`src/rtl/arb_req_queue.sv`:
```
// arb_req_queue: four per-requester command FIFOs feeding a 4-way round-robin
// arbiter. REQ reflects FIFO occupancy; a one-hot GNT pops the granted FIFO
// head onto a single registered output tagged with its source index.
module arb_req_queue #(
  parameter int unsigned DATA_W = 8,
  parameter int unsigned DEPTH  = 4
) (
  input  logic                  clk,
  input  logic                  rst,
  input  logic [3:0]            in_valid,
  input  logic [4*DATA_W-1:0]   in_data,
  output logic [3:0]            in_ready,
  output logic [3:0]            REQ,
  input  logic [3:0]            GNT,
  output logic                  out_valid,
  output logic [DATA_W-1:0]     out_data,
  output logic [1:0]            out_src,
  output logic                  err_gnt,
  output logic [7:0]            drop_cnt
);

  localparam int unsigned CNT_W = $clog2(DEPTH) + 1;
  localparam int unsigned PTR_W = $clog2(DEPTH);

  logic [DATA_W-1:0] mem    [4][DEPTH];
  logic [CNT_W-1:0]  count  [4];
  logic [PTR_W-1:0]  wr_ptr [4];
  logic [PTR_W-1:0]  rd_ptr [4];

  logic [3:0] push;
  logic [3:0] drop;
  logic [3:0] pop;
  logic       multi;
  logic [1:0] pop_idx;
  logic [2:0] n_drop;
  logic [8:0] drop_sum;

  // Per-FIFO status, push/pop qualification and saturating drop accounting
  always_comb begin
    in_ready = '0;
    REQ      = '0;
    push     = '0;
    drop     = '0;
    pop      = '0;
    pop_idx  = '0;
    n_drop   = '0;
    multi    = (GNT & (GNT - 4'd1)) != 4'd0;
    for (int unsigned i = 0; i < 4; i++) begin
      in_ready[i] = count[i] != CNT_W'(DEPTH);
      REQ[i]      = count[i] != '0;
      push[i]     = in_valid[i] & in_ready[i];
      drop[i]     = in_valid[i] & ~in_ready[i];
      // A grant to an empty FIFO is normal arbiter lag and simply pops nothing
      pop[i]      = GNT[i] & ~multi & REQ[i];
      if (GNT[i]) pop_idx = 2'(i);
      n_drop      = n_drop + 3'(drop[i]);
    end
    drop_sum = {1'b0, drop_cnt} + 9'(n_drop);
  end

  // FIFO storage; not cleared by reset, and writes are blocked while in reset
  always_ff @(posedge clk) begin
    for (int unsigned i = 0; i < 4; i++) begin
      if (rst && push[i]) mem[i][wr_ptr[i]] <= in_data[i*DATA_W +: DATA_W];
    end
  end

  // Pointer and occupancy update; simultaneous push and pop leaves count unchanged
  always_ff @(posedge clk) begin
    for (int unsigned i = 0; i < 4; i++) begin
      if (!rst) begin
        count[i]  <= '0;
        wr_ptr[i] <= '0;
        rd_ptr[i] <= '0;
      end else begin
        if (push[i]) wr_ptr[i] <= wr_ptr[i] + 1'b1;
        if (pop[i])  rd_ptr[i] <= rd_ptr[i] + 1'b1;
        case ({push[i], pop[i]})
          2'b10:   count[i] <= count[i] + 1'b1;
          2'b01:   count[i] <= count[i] - 1'b1;
          default: count[i] <= count[i];
        endcase
      end
    end
  end

  // Registered output word, sticky grant error and saturating drop counter
  always_ff @(posedge clk) begin
    if (!rst) begin
      out_valid <= 1'b0;
      out_data  <= '0;
      out_src   <= '0;
      err_gnt   <= 1'b0;
      drop_cnt  <= '0;
    end else begin
      out_valid <= |pop;
      if (|pop) begin
        out_data <= mem[pop_idx][rd_ptr[pop_idx]];
        out_src  <= pop_idx;
      end
      if (multi) err_gnt <= 1'b1;
      drop_cnt <= drop_sum[8] ? 8'hFF : drop_sum[7:0];
    end
  end

endmodule

```
`config.mk`:
```
export PLATFORM = asap7
export DESIGN_NAME = arb_req_queue
export DESIGN_NICKNAME = d
export VERILOG_FILES = /design/src/rtl/arb_req_queue.sv
export SDC_FILE = /design/constraint.sdc
export NUM_CORES = 1
export LEC_CHECK = 0
export ABC_AREA = 1
export BUFFER_PORTS_ARGS = -buffer_cell BUFx2_ASAP7_75t_R
export CORE_MARGIN = 1.5
export CORE_UTILIZATION = 40
export CORNER = TC
export DETAILED_ROUTE_END_ITERATION = 8
export MAX_ROUTING_LAYER = M5
export PLACE_DENSITY = 0.59
export REMOVE_ABC_BUFFERS = 1
export SYNTH_ARGS = -nofsm -noshare
export SYNTH_HDL_FRONTEND = slang
export SYNTH_SLANG_ARGS = --single-unit
```
`constraint.sdc`:
```
# times in ps, capacitances in fF
create_clock -name clk -period 397 [get_ports clk]
set_input_delay 59.55 -clock clk [delete_from_list [all_inputs] [get_ports clk]]
set_output_delay 59.55 -clock clk [all_outputs]
set_load 0.5 [all_outputs]
```
`asap7_excerpts/config.mk`:
```
# Some lines of asap7/config.mk
# The design's config.mk overrides what is set with ?=.
export DONT_USE_CELLS          = *x1p*_ASAP7* *xp*_ASAP7*
export DONT_USE_CELLS          += SDF* ICG*
export PLACE_DENSITY ?= 0.60
export MIN_ROUTING_LAYER       ?= M2
export MIN_CLK_ROUTING_LAYER   ?= M4
export MAX_ROUTING_LAYER       ?= M7
```
`asap7_excerpts/tech.lef`:
```
# Some lines of asap7/lef/asap7_tech_1x_201209.lef
LAYER M2
  TYPE ROUTING ;
  DIRECTION HORIZONTAL ;
  WIDTH 0.018 ;
  PITCH 0.045 0.036 ;
END M2
LAYER M3
  TYPE ROUTING ;
  DIRECTION VERTICAL ;
  PITCH 0.036 ;
  WIDTH 0.018 ;
END M3
LAYER M4
  TYPE ROUTING ;
  DIRECTION HORIZONTAL ;
  PITCH 0.048 ;
  WIDTH 0.024 ;
END M4
LAYER M5
  TYPE ROUTING ;
  DIRECTION VERTICAL ;
  PITCH 0.048 ;
  WIDTH 0.024 ;
END M5
LAYER M6
  TYPE ROUTING ;
  DIRECTION HORIZONTAL ;
  PITCH 0.064 ;
  WIDTH 0.032 ;
END M6
LAYER M7
  TYPE ROUTING ;
  DIRECTION VERTICAL ;
  PITCH 0.064 ;
  WIDTH 0.032 ;
  TYPE ROUTING ;
  DIRECTION VERTICAL ;
END M7
# Some lines of asap7/lef/asap7sc7p5t_28_R_1x_220121a.lef
SITE asap7sc7p5t
  CLASS CORE ;
  SIZE 0.054 BY 0.270 ;
END asap7sc7p5t
```
`asap7_excerpts/setRC.tcl`:
```
# Some lines of asap7/setRC.tcl
# Resistance in kohm and capacitance in fF, per um of wire. Final timing uses extracted values instead.
set_layer_rc -layer M2 -resistance 4.62311E-02 -capacitance 1.84542E-01
set_layer_rc -layer M3 -resistance 3.63251E-02 -capacitance 1.53955E-01
set_layer_rc -layer M4 -resistance 2.03083E-02 -capacitance 1.89434E-01
set_layer_rc -layer M5 -resistance 1.93005E-02 -capacitance 1.71593E-01
set_layer_rc -layer M6 -resistance 1.18619E-02 -capacitance 1.76146E-01
set_layer_rc -layer M7 -resistance 1.25311E-02 -capacitance 1.47030E-01
set_wire_rc -signal -resistance 3.23151E-02 -capacitance 1.73323E-01
set_wire_rc -clock -resistance 5.13971E-02 -capacitance 1.44549E-01
```
`asap7_excerpts/cells.lib`:
```
/* Parts of the Liberty data used for synthesis and timing (excerpt, values as in the source).
   Cells: for some kinds of gate, the type with the most instances after synthesis (run 1). Some
   cells of the worst setup path after layout (run 1) are included. Delay tables are given for some
   arcs of that path, cut to the rows and columns near its slews and loads. Where several tables fit
   an arc's edges, the slowest sets its delay; tables that set no delay on this path are left out.
   All files have the units and conditions of the first. Everything else is left out. */
/* asap7/lib/NLDM/asap7sc7p5t_AO_RVT_TT_nldm_211120.lib.gz */
library (asap7sc7p5t_AO_RVT_TT_nldm_211120) {
  delay_model : table_lookup;
  capacitive_load_unit (1,ff);
  leakage_power_unit : "1pW";
  time_unit : "1ps";
  voltage_unit : "1V";
  nom_temperature : 25;
  nom_voltage : 0.7;
  operating_conditions (PVT_0P7V_25C) {
    process : 1;
    temperature : 25;
    voltage : 0.7;
  }
  cell (AO21x1_ASAP7_75t_R) {
    area : 0.08748;
    leakage_power () {
      value : 121.333;
    }
    pin (Y) {
      direction : output;
      function : "(A1 * A2) + (B)";
    }
    pin (A1) {
      direction : input;
      capacitance : 0.556025;
    }
    pin (A2) {
      direction : input;
      capacitance : 0.57002;
    }
    pin (B) {
      direction : input;
      capacitance : 0.570737;
    }
  }
}
/* asap7/lib/NLDM/asap7sc7p5t_INVBUF_RVT_TT_nldm_220122.lib.gz */
library (asap7sc7p5t_INVBUF_RVT_TT_nldm_211120) {
  lu_table_template (delay_template_7x7_x1) {
    variable_1 : input_net_transition;
    variable_2 : total_output_net_capacitance;
  }
  cell (INVx1_ASAP7_75t_R) {
    area : 0.04374;
    pin (Y) {
      direction : output;
      function : "!A";
      timing () {
        related_pin : "A";
        timing_sense : negative_unate;
        timing_type : combinational;
        cell_fall (delay_template_7x7_x1) {
          index_1 ("20, 40, 80");
          index_2 ("0.72, 1.44, 2.88");
          values ( \
            "10.1061, 13.3743, 18.4017", \
            "13.269, 17.8226, 24.5832", \
            "17.3575, 23.7179, 33.1966" \
          );
        }
      }
    }
    pin (A) {
      direction : input;
      capacitance : 0.619928;
    }
  }
}
/* asap7/lib/NLDM/asap7sc7p5t_OA_RVT_TT_nldm_211120.lib.gz */
library (asap7sc7p5t_OA_RVT_TT_nldm_211120) {
  lu_table_template (delay_template_7x7_x1) {
    variable_1 : input_net_transition;
    variable_2 : total_output_net_capacitance;
  }
  cell (OA21x2_ASAP7_75t_R) {
    area : 0.10206;
    pin (Y) {
      direction : output;
      function : "(A1 * B) + (A2 * B)";
      timing () {
        related_pin : "A1";
        timing_sense : positive_unate;
        timing_type : combinational;
        cell_rise (delay_template_7x7_x1) {
          index_1 ("10, 20, 40");
          index_2 ("1.44, 2.88");
          values ( \
            "22.5516, 26.2269", \
            "25.8528, 29.4723", \
            "31.4207, 35.1185" \
          );
        }
      }
    }
    pin (A1) {
      direction : input;
      capacitance : 0.554684;
    }
    pin (A2) {
      direction : input;
      capacitance : 0.584891;
    }
    pin (B) {
      direction : input;
      capacitance : 0.572654;
    }
  }
}
/* asap7/lib/NLDM/asap7sc7p5t_SEQ_RVT_TT_nldm_220123.lib */
library (asap7sc7p5t_SEQ_RVT_TT_nldm_220123) {
  lu_table_template (delay_template_7x7) {
    variable_1 : input_net_transition;
    variable_2 : total_output_net_capacitance;
  }
  cell (DFFHQNx1_ASAP7_75t_R) {
    area : 0.2916;
    leakage_power () {
      value : 229.737;
    }
    pin (QN) {
      direction : output;
      function : "IQN";
      timing () {
        related_pin : "CLK";
        timing_sense : non_unate;
        timing_type : rising_edge;
        cell_fall (delay_template_7x7) {
          index_1 ("10, 20, 40");
          index_2 ("0.72, 1.44, 2.88");
          values ( \
            "47.1353, 52.3665, 60.6831", \
            "50.4067, 55.6394, 63.9543", \
            "56.0443, 61.2689, 69.5821" \
          );
        }
      }
    }
    pin (CLK) {
      direction : input;
      capacitance : 0.474736;
    }
    pin (D) {
      direction : input;
      capacitance : 0.558822;
    }
    ff (IQN,IQNN) {
      clocked_on : "CLK";
      next_state : "!D";
    }
  }
}
/* asap7/lib/NLDM/asap7sc7p5t_SIMPLE_RVT_TT_nldm_211120.lib.gz */
library (asap7sc7p5t_SIMPLE_RVT_TT_nldm_211120) {
  lu_table_template (delay_template_7x7_x1) {
    variable_1 : input_net_transition;
    variable_2 : total_output_net_capacitance;
  }
  cell (AND3x1_ASAP7_75t_R) {
    area : 0.08748;
    pin (Y) {
      direction : output;
      function : "(A * B * C)";
      timing () {
        related_pin : "C";
        timing_sense : positive_unate;
        timing_type : combinational;
        cell_rise (delay_template_7x7_x1) {
          index_1 ("20, 40, 80");
          index_2 ("0.72, 1.44, 2.88");
          values ( \
            "26.0358, 29.7683, 36.2138", \
            "28.9377, 32.7618, 39.3041", \
            "33.3822, 37.2865, 43.9505" \
          );
        }
      }
    }
    pin (A) {
      direction : input;
      capacitance : 0.589755;
    }
    pin (B) {
      direction : input;
      capacitance : 0.553015;
    }
    pin (C) {
      direction : input;
      capacitance : 0.55229;
    }
  }
  cell (FAx1_ASAP7_75t_R) {
    area : 0.20412;
    pin (CON) {
      direction : output;
      function : "(!A * !B) + (!A * !CI) + (!B * !CI)";
      timing () {
        related_pin : "B";
        timing_sense : negative_unate;
        timing_type : combinational;
        when : "(!A * CI)";
        cell_rise (delay_template_7x7_x1) {
          index_1 ("5, 10, 20, 40");
          index_2 ("1.44, 2.88");
          values ( \
            "26.5292, 37.8687", \
            "27.8644, 39.2851", \
            "31.0582, 42.4856", \
            "37.3889, 48.8179" \
          );
        }
      }
    }
    pin (SN) {
      direction : output;
      function : "(A * B * !CI) + (A * !B * CI) + (!A * B * CI) + (!A * !B * !CI)";
    }
    pin (A) {
      direction : input;
      capacitance : 1.82696;
    }
    pin (B) {
      direction : input;
      capacitance : 1.99671;
    }
    pin (CI) {
      direction : input;
      capacitance : 1.49446;
    }
  }
  cell (NAND2x1_ASAP7_75t_R) {
    area : 0.08748;
    leakage_power () {
      value : 91.2355;
    }
    pin (Y) {
      direction : output;
      function : "(!A) + (!B)";
      timing () {
        related_pin : "A";
        timing_sense : negative_unate;
        timing_type : combinational;
        cell_rise (delay_template_7x7_x1) {
          index_1 ("20, 40, 80");
          index_2 ("0.72, 1.44");
          values ( \
            "15.7507, 18.7545", \
            "21.3315, 25.3203", \
            "29.1912, 34.8475" \
          );
        }
      }
    }
    pin (A) {
      direction : input;
      capacitance : 0.990183;
    }
    pin (B) {
      direction : input;
      capacitance : 0.990331;
    }
  }
  cell (NOR2x1_ASAP7_75t_R) {
    area : 0.08748;
    leakage_power () {
      value : 82.0628;
    }
    pin (Y) {
      direction : output;
      function : "(!A * !B)";
    }
    pin (A) {
      direction : input;
      capacitance : 1.00136;
    }
    pin (B) {
      direction : input;
      capacitance : 1.01718;
    }
  }
  cell (NOR2x2_ASAP7_75t_R) {
    area : 0.1458;
    pin (Y) {
      direction : output;
      function : "(!A * !B)";
      timing () {
        related_pin : "B";
        timing_sense : negative_unate;
        timing_type : combinational;
        cell_rise (delay_template_7x7_x1) {
          index_1 ("10, 20, 40");
          index_2 ("2.88, 5.76, 11.52");
          values ( \
            "12.8734, 18.6496, 29.9308", \
            "16.01, 21.7877, 33.1574", \
            "20.4957, 27.949, 39.6375" \
          );
        }
      }
    }
    pin (A) {
      direction : input;
      capacitance : 1.93079;
    }
    pin (B) {
      direction : input;
      capacitance : 2.05083;
    }
  }
}
```
# Word level (Yosys, flattened, before mapping)
# Memory sizes are Yosys's and may differ from the RTL's.
# Index checks and enable logic that the tools add are counted.
# W data, S select, Z words.
[totals]
regBits = 20
ram_bits = 156
in_bits = 42
out_inout_bits = 28
word_cells = 220
mem_count = 4
[op_classes]
add_sub_neg = 21
magnitude_cmp = 9
eq_ne = 12
muxes = 104
n_bitwise = 47
reduce_logical = 18
[mem_list]
columns = ["name", "depth", "word_bits", "rd", "rd_ports_with_merged_regs", "wr", "line", "text"]
rows = [
  ["mem", 4, 32, 1, 0, 4, "25", "logic [DATA_W-1:0] mem [4][DEPTH];"],
  ["count", 4, 3, 4, 0, 4, "26", "logic [CNT_W-1:0] count [4];"],
  ["rd_ptr", 4, 2, 5, 0, 4, "28", "logic [PTR_W-1:0] rd_ptr [4];"],
  ["wr_ptr", 4, 2, 4, 0, 4, "27", "logic [PTR_W-1:0] wr_ptr [4];"],
]
[op_table]
columns = ["operator", "n"]
rows = [
  ["$mux W32", 4],
  ["$mux W1", 66],
  ["$demux W8 S2", 4],
  ["$mux W8", 7],
  ["$mux W3", 12],
  ["$mux W2", 10],
  ["$or A1 B1 Y1", 20],
  ["$add A2 B1 Y2 const B", 8],
  ["$and A1 B1 Y1", 16],
  ["$bmux W8 S2", 1],
  ["$ge A3 B3 Y1 const B", 5],
  ["$not A2 Y3", 5],
  ["$add A3 B1 Y3 const B", 4],
  ["$lt A3 B1 Y1 const B", 4],
  ["$ne A3 B3 Y1 const B", 4],
  ["$reduce_bool A3 Y1", 4],
  ["$sub A3 B1 Y3 const B", 4],
  ["$add A8 B3 Y9", 1],
  ["$eq A2 B1 Y1 const B", 4],
  ["$eq A2 B2 Y1 const B", 4],
  ["$logic_and A1 B1 Y1", 8],
  ["$reduce_or A2 Y1", 4],
  ["$not A1 Y1", 5],
  ["$and A4 B4 Y4", 1],
  ["other kinds (6)", 6],
]

# Longest topological paths before layout
# Gate-level depths: netlist (run 1).
[depth]
depth_word = 13
depth_mapped = 12
ltp_nobuf = 12

# Least setup slack after synthesis (run 1)
# No wires, ideal clock.
[synth_path]
kind = "register to register"
startpoint = "mem count[2][1] (netlist name)"
endpoint = "reg drop_cnt[0]"
setup_ps = 18.4
arrival_time_ps = 426.5
required_time_ps = 378.6
slack_ps = -47.9
stages_incl_launch_ff = 13
path_buffers = 0
period_less_slack_ps = 444.9
cell_sequence = "DFFHQNx1 -> NAND2x1 -> INVx1 -> AND3x1 -> FAx1 -> FAx1 -> INVx1 -> FAx1 -> AND3x1 -> AND3x1 -> NAND2x1 -> NOR2x1 -> OA21x2"
[synth_lines]
columns = ["element", "line", "text"]
rows = [
  ["start, declared", "26", ""],
  ["end signal, assigned", "102", "drop_cnt <= drop_sum[8] ? 8'hFF : drop_sum[7:0];"],
  ["end, declared", "19", "output logic [7:0] drop_cnt"],
]

# Use of the excerpt's cells after synthesis (run 1)
[synth_cells_by_type]
columns = ["cell", "n", "area_um2"]
rows = [
  ["DFFHQNx1", 176, 51.322],
  ["NOR2x1", 170, 14.872],
  ["AO21x1", 135, 11.810],
  ["NAND2x1", 100, 8.748],
  ["INVx1", 69, 3.018],
  ["AND3x1", 37, 3.237],
  ["OA21x2", 22, 2.245],
  ["FAx1", 3, 0.612],
  ["NOR2x2", 3, 0.437],
  ["other types (25)", 293, 33.811],
  ["total", 1008, 130.112],
]

# Worst setup path after layout (run 1), arc by arc
# Extracted parasitics: loads include the wires, and delays are computed at the effective capacitance, not at the whole load.
[layout_path_start]
kind = "register to register"
launch_clock_arrival_ps = 87.1
[layout_path_arcs]
columns = ["cell", "arc", "edges", "input_wire_delay_ps", "input_slew_ps", "load_fF", "arc_delay_ps", "out_arrival_ps"]
rows = [
  ["DFFHQNx1", "CLK->QN", "rise->fall", 0.0, 18.4, 1.73, 56.7, 143.8],
  ["NAND2x1", "A->Y", "fall->rise", 0.1, 27.4, 1.36, 20.8, 164.8],
  ["INVx1", "A->Y", "rise->fall", 0.1, 22.2, 1.34, 13.3, 178.2],
  ["AND3x2", "A->Y", "fall->fall", 0.1, 14.5, 2.60, 21.9, 200.2],
  ["FAx1", "B->CON", "fall->rise", 0.5, 13.4, 2.79, 39.6, 240.2],
  ["FAx1", "CON->SN", "rise->fall", 0.0, 66.9, 1.54, 28.8, 269.0],
  ["FAx1", "CI->CON", "fall->rise", 0.1, 50.2, 1.41, 38.1, 307.2],
  ["INVx1", "A->Y", "rise->fall", 0.1, 50.9, 1.57, 20.1, 327.3],
  ["FAx1", "CI->CON", "fall->rise", 0.1, 22.6, 1.34, 29.0, 356.4],
  ["AND3x1", "C->Y", "rise->rise", 0.1, 48.1, 1.34, 33.1, 389.6],
  ["AND3x1", "A->Y", "rise->rise", 0.1, 18.6, 1.78, 30.8, 420.5],
  ["NAND2x1", "B->Y", "rise->fall", 0.2, 22.4, 2.78, 17.9, 438.6],
  ["NOR2x2", "B->Y", "fall->rise", 0.2, 23.3, 4.46, 19.9, 458.8],
  ["OA21x2", "A1->Y", "rise->rise", 0.4, 27.7, 0.63, 25.9, 485.1],
]
[layout_capture]
arrival_time_ps = 485.1
required_time_ps = 470.1
slack_ps = -15.0

==> flow_summary.toml, run 1 <==
[worst_hold_path]
hold_path_class = "input port to register"

[timing]
max_slew.worst_pin.slew_ps = 179
maxSlewHeadroom = 0.441
setup_viol = 7
finalCriticalPeriod_ps = 412
hold_viol = 0
clock.fmax_mhz = 2430
min_period_over_period = 1.04
hold_ws_ps = 13.8
finalClockSkew_ps = 7.08
fin_tns_setup_ps = -97.9
slew_violations = 0
rsz0062_at_grt = "yes"
setup_slack_ps = -15.0

[routing]
drt-initial-drc-count = 191
vias_per_cell = 6.76
vias = 8440
avgRoutedWirePerCell_um = 2.15
routed_wl_um = 2680
first_pass_iters = 4
drc_errors = 0
ant_nets = 0

[grt]
track_usage = 0.0980
grt_max_degree = 65
grt_pass1_wl_um = 4150
overflow = 0
grt_pass1_vias = 7768

[finish]
nFillCells = 1711
diodes = 0
drive_gt1_frac = 0.217
fin_cells = 1248
layout.nets = 1148
final_cell_mix = "DFFHQNx1 (176), NOR2x1 (169), AO21x1 (135), BUFx2 (101), NAND2x1 (100)"
syn_to_final_growth_pct = 12.2
final_common_cell = "DFFHQNx1"

[worst_setup_path]
worstPathRequired_ps = 470
critPathSlowestCell = "FAx1"
crit_path_max_incr_delay_ps = 68
cp_cell_sequence = "NAND2x1 > INVx1 > AND3x2 > FAx1 > FAx1 > INVx1 > FAx1 > AND3x1 > AND3x1 > NAND2x1 > NOR2x2 > OA21x2"
crit_arrival_ps = 485
startpoint_type = "register"
r2r_slack_ps = -15
crit_type = "register to register"
cp_max_fo = 6
critPathMostFrequentCell = "FAx1"
end_kind = "register"

[placed_design]
port_buffers = 69
hpwl_um = 1940
post-place-cells = 1180
gp_congestion = 0.607

[pwr]
combPwrFrac = 0.258
intPower_uw = 1340
power_frac_clock = 0.265
power.leakage_uw = 0.118
power_uw = 1950
p_sw_frac = 0.314
power_density_nw_per_um2 = 13300
peakVddDrop_uv = 3790
p_sw_uw = 611
p_seq_frac = 0.477

[clock_network]
clk_path_buf_depth = 2
clk_latency_ps = 89
htreeDepth = 4
clkTransAtPathRegs_ps = 21
cts_tree = "done"
cts_buffers = 17
cts_root_buffer = "BUFx4"
clock_sinks = 176

[logic_synthesis]
seq_area_frac_synth = 0.394
synth.distinct_cells = 34
synthCells = 1008
syn-cell-area_um2 = 130
synth_top_area_cell = "DFFHQNx1"
yosys_register_bits = 176
avgSynthCellArea_um2 = 0.129
synth.area.top_cells = "DFFHQNx1 (39%), NOR2x1 (11%), AO21x1 (9.1%), AOI21x1 (7.3%), NAND2x1 (6.7%)"
yosys_warnings = 1
synth.top_cell.area_share = 0.394

[run_status]
outcome = "finished, violations left"
violations = "setup timing"

[floorplanning]
coreArea_um2 = 320
io_pins = 70
die_y_um = 21.0
rows = 66
dieArea_um2 = 442
start_util = 0.406
die_w_um = 21.0

[job]
cap_violations = 0
[Yosys cell counts, drive strengths merged]
master	instances
AOI22	24
OR3	15
AO21	135
MAJ	1
DFFHQN	176
FA	3
OR2	3
OA21	22
AND3	37
NAND3	5
BUF	63
AND2	12
OAI21	57
OA211	1
XOR2	10
AOI21	81
NAND2	106
NOR2	173
XNOR2	1
AND4	2
OAI22	2
INV	79
[metal layers]
| metal | global-route usage | vias up | wire length (um) |
|---|---|---|---|
| M1 | - | 3488 | - |
| M2 | 0.176 | 4662 | 1180 |
| M3 | 0.153 | 238 | 1330 |
| M4 | 0.0172 | 52 | 111 |
| M5 | 0.0189 | 0 | 67 |
| M6 | - | 0 | 0 |
| M7 | - | - | 0 |
[power by group through the flow]
stage,combinational (uW),sequential [uW],clock [uW]
global route,531,939,537
floorplan,420,943,0
finish,502,929,517
CTS,505,931,523
detailed placement,496,951,0
global placement,494,951,0
[stage by stage]
stage	worst slack, ps	instance area, um2	utilization
global route	-35.7	146	0.456
finish	-15.0	146	0.456
global placement	-34.7	136	0.423
CTS	-28.2	146	0.455
floorplan	-47.9	124	-
detailed placement	-35.2	136	0.423
[flip-flops by register name, indices dropped and copies added (netlist names)]
signal / count
mem: 128
count: 12
drop_cnt: 8
out_data: 8
rd_ptr: 8
wr_ptr: 8
out_src: 2
err_gnt: 1
out_valid: 1
[worst paths after layout]
| path | startpoint | end | cells after the start |
|---|---|---|---|
| setup / recovery | count[2][1]$_SDFFCE_PN0P_ | drop_cnt[1]$_SDFF_PN0_ | 12 |
| hold / removal | in_data[7] | mem[0][23]$_DFFE_PP_ | 3 |
| setup reg to reg | count[2][1]$_SDFFCE_PN0P_ | drop_cnt[1]$_SDFF_PN0_ | 12 |
| hold reg to reg | out_src[0]$_SDFFE_PN0P_ | out_src[0]$_SDFFE_PN0P_ | 1 |
[critical path: cells and delay by family (launching register included)]
family | cells | cell delay, ps
DFF | 1 | 57
and+or+nand+nor | 6 | 144
AOI/OAI and AO/OA | 1 | 26
buffers and inverters | 2 | 33
adders and majority gates | 3 | 135
[what timing repair did]
item                                    4_1_cts  5_1_grt
gates resized for setup                       1        1
endpoints found under the hold margin       128        0
hold buffers                                 32        0
pin swaps                                    10        7
setup buffers                                 3        2
endpoints found under the setup margin        7        8
[area by class of cell]
cell class                      count  area (um2)  area share
Sequential cell                   176        51.3       0.351
Timing Repair Buffer              139        11.0      0.0752
Multi-Input combinational cell    690        68.6       0.469
Inverter                           79        3.72      0.0255
Tap cell                          132        3.85      0.0264
Clock buffer                       20        4.68      0.0320
Clock inverter                     12        2.95      0.0202
[cells by family (layout without fill, tap and decap cells)]
family | count (synthesis) | in the layout | synth area share
simple gates | 353 | 353 | 0.245
compound gates | 322 | 322 | 0.262
flops | 176 | 176 | 0.394
buf+inv | 142 | 250 | 0.0792
xor+xnor | 11 | 11 | 0.0136
fa+ha+maj | 4 | 4 | 0.00571
No activity file was read; power rests on OpenSTA's default activity.
==> inputs of run 2 (changes only) <==
--- a/config.mk
+++ b/config.mk
@@ -12,7 +12,7 @@
 export CORNER = TC
 export DETAILED_ROUTE_END_ITERATION = 8
 export MAX_ROUTING_LAYER = M5
-export PLACE_DENSITY = 0.59
+export PLACE_DENSITY = 0.57
 export REMOVE_ABC_BUFFERS = 1
 export SYNTH_ARGS = -nofsm -noshare
 export SYNTH_HDL_FRONTEND = slang
==> constraint.sdc (replaced) <==
# times in ps, capacitances in fF
create_clock -name clk -period 500 [get_ports clk]
set_input_delay 75 -clock clk [delete_from_list [all_inputs] [get_ports clk]]
set_output_delay 75 -clock clk [all_outputs]
set_load 0.5 [all_outputs]
==> run 2 against run 1 <==
  * The run now ends clean
  * Die area stayed put
  * Cell count decreased by 4.7%
  * Sequential power down 20%
  * Largest cell class unchanged
  * Critical endpoint is now drop_cnt[2]$_SDFF_PN0_
  * Critical path depth unchanged
  * Clock skew down 0.95 ps
==> flow_summary.toml, run 2 (synthesized netlist as in run 1, its figures left out) <==
[run_status]
outcome = "finished clean"

[placed_design]
dp_worst_setup_slack_ps = 18.9
hpwl_um = 1960
port_buffers = 69
gp_congestion = 0.622

[worst_setup_path]
cp_max_fo = 6
crit_arrival_ps = 547
r2r_slack_ps = 25
end_kind = "register"
worstPathRequired_ps = 573
crit_type = "register to register"
startpoint_type = "register"

[clock_network]
cts_buffers = 17
cts_setup_buffers = 0
clock_sinks = 176
clkTransAtPathRegs_ps = 19
htreeDepth = 4
clk_latency_ps = 87
cts_hold_buf = 0
ctsResizeCount = 0
clk_path_buf_depth = 2
cts_root_buffer = "BUFx4"
cts_tree = "done"

[floorplanning]
io_pins = 70
dieArea_um2 = 442
coreArea_um2 = 320
die_w_um = 21.0
die_y_um = 21.0
rows = 66
start_util = 0.406

[finish]
drive_gt1_frac = 0.171
final_cell_mix = "DFFHQNx1 (176), NOR2x1 (170), AO21x1 (135), NAND2x1 (100), AOI21x1 (81)"
final_common_cell = "DFFHQNx1"
largest_reg_flops = 128
seq_area_um2 = 51.3
diodes = 0
syn_to_final_growth_pct = 6.71
multiInputGateArea_um2 = 68.5
nFillCells = 1698
layout.nets = 1091

[routing]
wl_m4_um = 117
ant_nets = 0
first_pass_iters = 4
vias_per_cell = 6.85
routed_wl_um = 2660
wl_m2_um = 1150
drc_errors = 0
drt-initial-drc-count = 219
route.m3.wl_um = 1300
vias = 8146
avgRoutedWirePerCell_um = 2.23

[timing]
fin_tns_setup_ps = 0
maxSlewHeadroom = 0.425
clock.fmax_mhz = 2110
hold_viol = 0
rsz0062_at_grt = "no"
slew_violations = 0
setup_viol = 0
finalCriticalPeriod_ps = 475
max_slew.worst_pin.slew_ps = 184
finalClockSkew_ps = 6.13
setup_slack_ps = 25.2
min_period_over_period = 0.950

[grt]
overflow = 0
grt_pass1_vias = 7525
grt_max_degree = 35
track_usage = 0.0974
grt_pass1_wl_um = 4060

[job]
cap_violations = 0

[worst_hold_path]
hold_path_class = "input port to register"

[pwr]
power.leakage_uw = 0.109
power_density_nw_per_um2 = 10600
peakVddDrop_uv = 2670
## run 2: cell types whose count changed in the layout (fill, tap and decap cells not counted), moves of 2 or more
cell          previous run  this run
BUFx2                  101        69
CKINVDCx5p33             2         0
INVx3                    2         6
BUFx3                   34        11
BUFx4f                   0         2
BUFx24                   3         1
CKINVDCx6p67             3         1
## run 2: power breakdown
part	total, uW	switching, uW	internal (uW)
clock network	343	165	178
logic	385	186	199
registers	742	106	636
## run 2: worst max-delay path, cell delays in order, from the launching register on
cell	delay [ps]
DFFHQNx1	69
NAND2x1	26
INVx1	25
AND3x1	38
FAx1	66
FAx1	43
INVx1	21
FAx1	33
AND3x1	35
AND3x1	32
NAND2x1	14
NOR2x1	26
OA21x2	30
## run 2: through the flow
step	hold slack (ps)	area [um2]	total power (uW)	utilization	std cells
6_report	11.6	139	1470	0.433	1189
5_1_grt	4.90	139	1520	0.433	1189
4_1_cts	5.05	139	1480	0.433	1189
3_5_place_dp	57.6	134	1140	0.417	1159
3_3_place_gp	57.2	134	1140	0.417	1159
2_1_floorplan	51.4	124	1080	-	945
## run 2: layer usage
metal | up-vias | global-route usage | share of wire
M1 | 3372 | - | -
M2 | 4468 | 0.172 | 0.43
M3 | 253 | 0.150 | 0.49
M4 | 53 | 0.0175 | 0.044
M5 | 0 | 0.0243 | 0.034
M6 | 0 | - | 0
M7 | - | - | 0
## run 2: final cells by class
type                       count  share of cell area
multi-input combinational    690               0.493
sequential                   176               0.370
timing repair buffer          82              0.0453
clock buffer                  20              0.0291
tap                          132              0.0277
inverter                      79              0.0268
clock inverter                10             0.00830
## run 2: path summary, 6_finish.rpt
kind,startpoint,to,cells past startpoint
max,count[2][1]$_SDFFCE_PN0P_,drop_cnt[2]$_SDFF_PN0_,12
min,in_data[17],mem[2][25]$_DFFE_PP_,2
max reg2reg,count[2][1]$_SDFFCE_PN0P_,drop_cnt[2]$_SDFF_PN0_,12
min reg2reg,out_src[0]$_SDFFE_PN0P_,out_src[0]$_SDFFE_PN0P_,1
==> inputs of run 3 (changes only) <==
--- a/config.mk
+++ b/config.mk
@@ -6,13 +6,13 @@
 export NUM_CORES = 1
 export LEC_CHECK = 0
 export ABC_AREA = 1
-export BUFFER_PORTS_ARGS = -buffer_cell BUFx2_ASAP7_75t_R
 export CORE_MARGIN = 1.5
 export CORE_UTILIZATION = 40
 export CORNER = TC
 export DETAILED_ROUTE_END_ITERATION = 8
+export DONT_BUFFER_PORTS = 1
 export MAX_ROUTING_LAYER = M5
-export PLACE_DENSITY = 0.57
+export PLACE_DENSITY = 0.55
 export REMOVE_ABC_BUFFERS = 1
 export SYNTH_ARGS = -nofsm -noshare
 export SYNTH_HDL_FRONTEND = slang
==> constraint.sdc (replaced) <==
# times in ps, capacitances in fF
create_clock -name clk -period 500 [get_ports clk]
set_input_delay 50 -clock clk [delete_from_list [all_inputs] [get_ports clk]]
set_output_delay 50 -clock clk [all_outputs]
set_load 0.5 [all_outputs]
==> run 3 against run 2 <==
  * Critical path depth is the same
  * Worst hold slack worse by 6.8 ps
  * Cell count grew 3.4%
==> flow_summary.toml, run 3 (synthesized netlist as in run 1, its figures left out) <==
[placed_design]
port_buffers = 0
dp_worst_setup_slack_ps = 15.3
hpwl_um = 1940
gp_congestion = 0.594

[floorplanning]
io_pins = 70
coreArea_um2 = 320
start_util = 0.406
die_w_um = 21.0
rows = 66
dieArea_um2 = 442
die_y_um = 21.0

[routing]
wl_m4_um = 154
ant_nets = 0
routed_wl_um = 2790
route.m3.wl_um = 1400
avgRoutedWirePerCell_um = 2.27
wl_m2_um = 1170
vias = 8318
first_pass_iters = 4
drt-initial-drc-count = 129
vias_per_cell = 6.76
drc_errors = 0

[worst_setup_path]
cp_max_fo = 6
worstPathRequired_ps = 572
crit_type = "register to register"
startpoint_type = "register"
crit_arrival_ps = 552
rr_worst_depth = 12
end_kind = "register"

[timing]
finalClockSkew_ps = 6.40
rsz0062_at_grt = "no"
min_period_over_period = 0.960
hold_viol = 0
slew_violations = 0
fin_tns_setup_ps = 0
setup_slack_ps = 20.2
finalCriticalPeriod_ps = 480
setup_viol = 0
maxSlewHeadroom = 0.372
clock.fmax_mhz = 2080
max_slew.worst_pin.slew_ps = 201

[job]
cap_violations = 0

[clock_network]
ctsResizeCount = 0
clk_latency_ps = 87
cts_buffers = 17
htreeDepth = 4
cts_tree = "done"
cts_root_buffer = "BUFx4"
clk_path_buf_depth = 2
clock_sinks = 176
clkTransAtPathRegs_ps = 19

[worst_hold_path]
hold_path_class = "input port to register"
min_path_cells = 4

[finish]
diodes = 0
drive_gt1_frac = 0.202
nFillCells = 1647
syn_to_final_growth_pct = 9.73
final_cell_mix = "DFFHQNx1 (176), NOR2x1 (170), AO21x1 (135), BUFx2 (114), NAND2x1 (100)"
layout.nets = 1130
final_common_cell = "DFFHQNx1"
largest_reg_flops = 128

[grt]
grt_pass1_vias = 7655
grt_max_degree = 39
overflow = 0
grt_pass1_wl_um = 4210
track_usage = 0.101

[pwr]
peakVddDrop_uv = 2920
power_density_nw_per_um2 = 10700
power.leakage_uw = 0.112

[run_status]
outcome = "finished clean"
-- run 3: changes by cell type in the layout (fill, tap and decap cells not counted) --
cell,previous run,this run
CKINVDCx5p33,0,2
CKINVDCx8,0,1
BUFx24,1,2
BUFx6f,2,1
BUFx4f,2,0
INVx3,6,4
BUFx2,69,114
INVx5,3,5
BUFx3,11,6
-- run 3: path summary, 6_finish.rpt --
kind | start | end | slack (ps)
max | count[2][1]$_SDFFCE_PN0P_ | drop_cnt[3]$_SDFF_PN0_ | 20
min reg2reg | out_src[0]$_SDFFE_PN0P_ | out_src[0]$_SDFFE_PN0P_ | 59
min | GNT[0] | err_gnt$_SDFFE_PN0P_ | 5
max reg2reg | count[2][1]$_SDFFCE_PN0P_ | drop_cnt[3]$_SDFF_PN0_ | 20
-- run 3: critical path, cell delays in order, from the launching register on --
cell      delay (ps)
DFFHQNx1          69
NAND2x1           26
INVx1             26
AND3x1            39
FAx1              68
FAx1              44
INVx1             21
FAx1              33
AND3x1            35
AND3x1            31
NAND2x1           14
NOR2x1            27
OA21x2            31
-- run 3: metal layers --
layer	GRT usage	part of all wire
M2	0.173	0.42
M3	0.162	0.50
M4	0.0242	0.055
M5	0.0176	0.023
M6	-	0
M7	-	0
-- run 3: power breakdown --
part	internal, uW	switching [uW]	total, uW
sequential	635	106	741
combinational	224	192	416
clock	196	181	377
-- run 3: metrics by stage --
step,utilization,power (uW),cells,hold WS [ps],instance area [um2]
2_1_floorplan,-,1080,945,50.5,124
4_1_cts,0.443,1540,1220,1.63,142
5_1_grt,0.446,1580,1230,0.107,143
3_5_place_dp,0.400,1120,1084,58.7,128
3_3_place_gp,0.400,1120,1084,57.9,128
6_report,0.446,1530,1230,4.87,143
-- run 3: area by class of cell --
| class | count | area [um2] | share of cell area |
|---|---|---|---|
| clock buffer | 19 | 4.24 | 0.0297 |
| clock inverter | 13 | 2.17 | 0.0152 |
| inverter | 79 | 3.72 | 0.0260 |
| multi-input combinational | 690 | 68.5 | 0.480 |
| sequential | 176 | 51.3 | 0.359 |
| tap | 132 | 3.85 | 0.0270 |
| timing repair buffer | 121 | 8.98 | 0.0629 |
-- run 3: repair_timing --
item	in CTS	in global routing
hold endpoints to repair	170	17
setup buffers	0	0
hold buffers	104	10
setup endpoints to repair	0	6
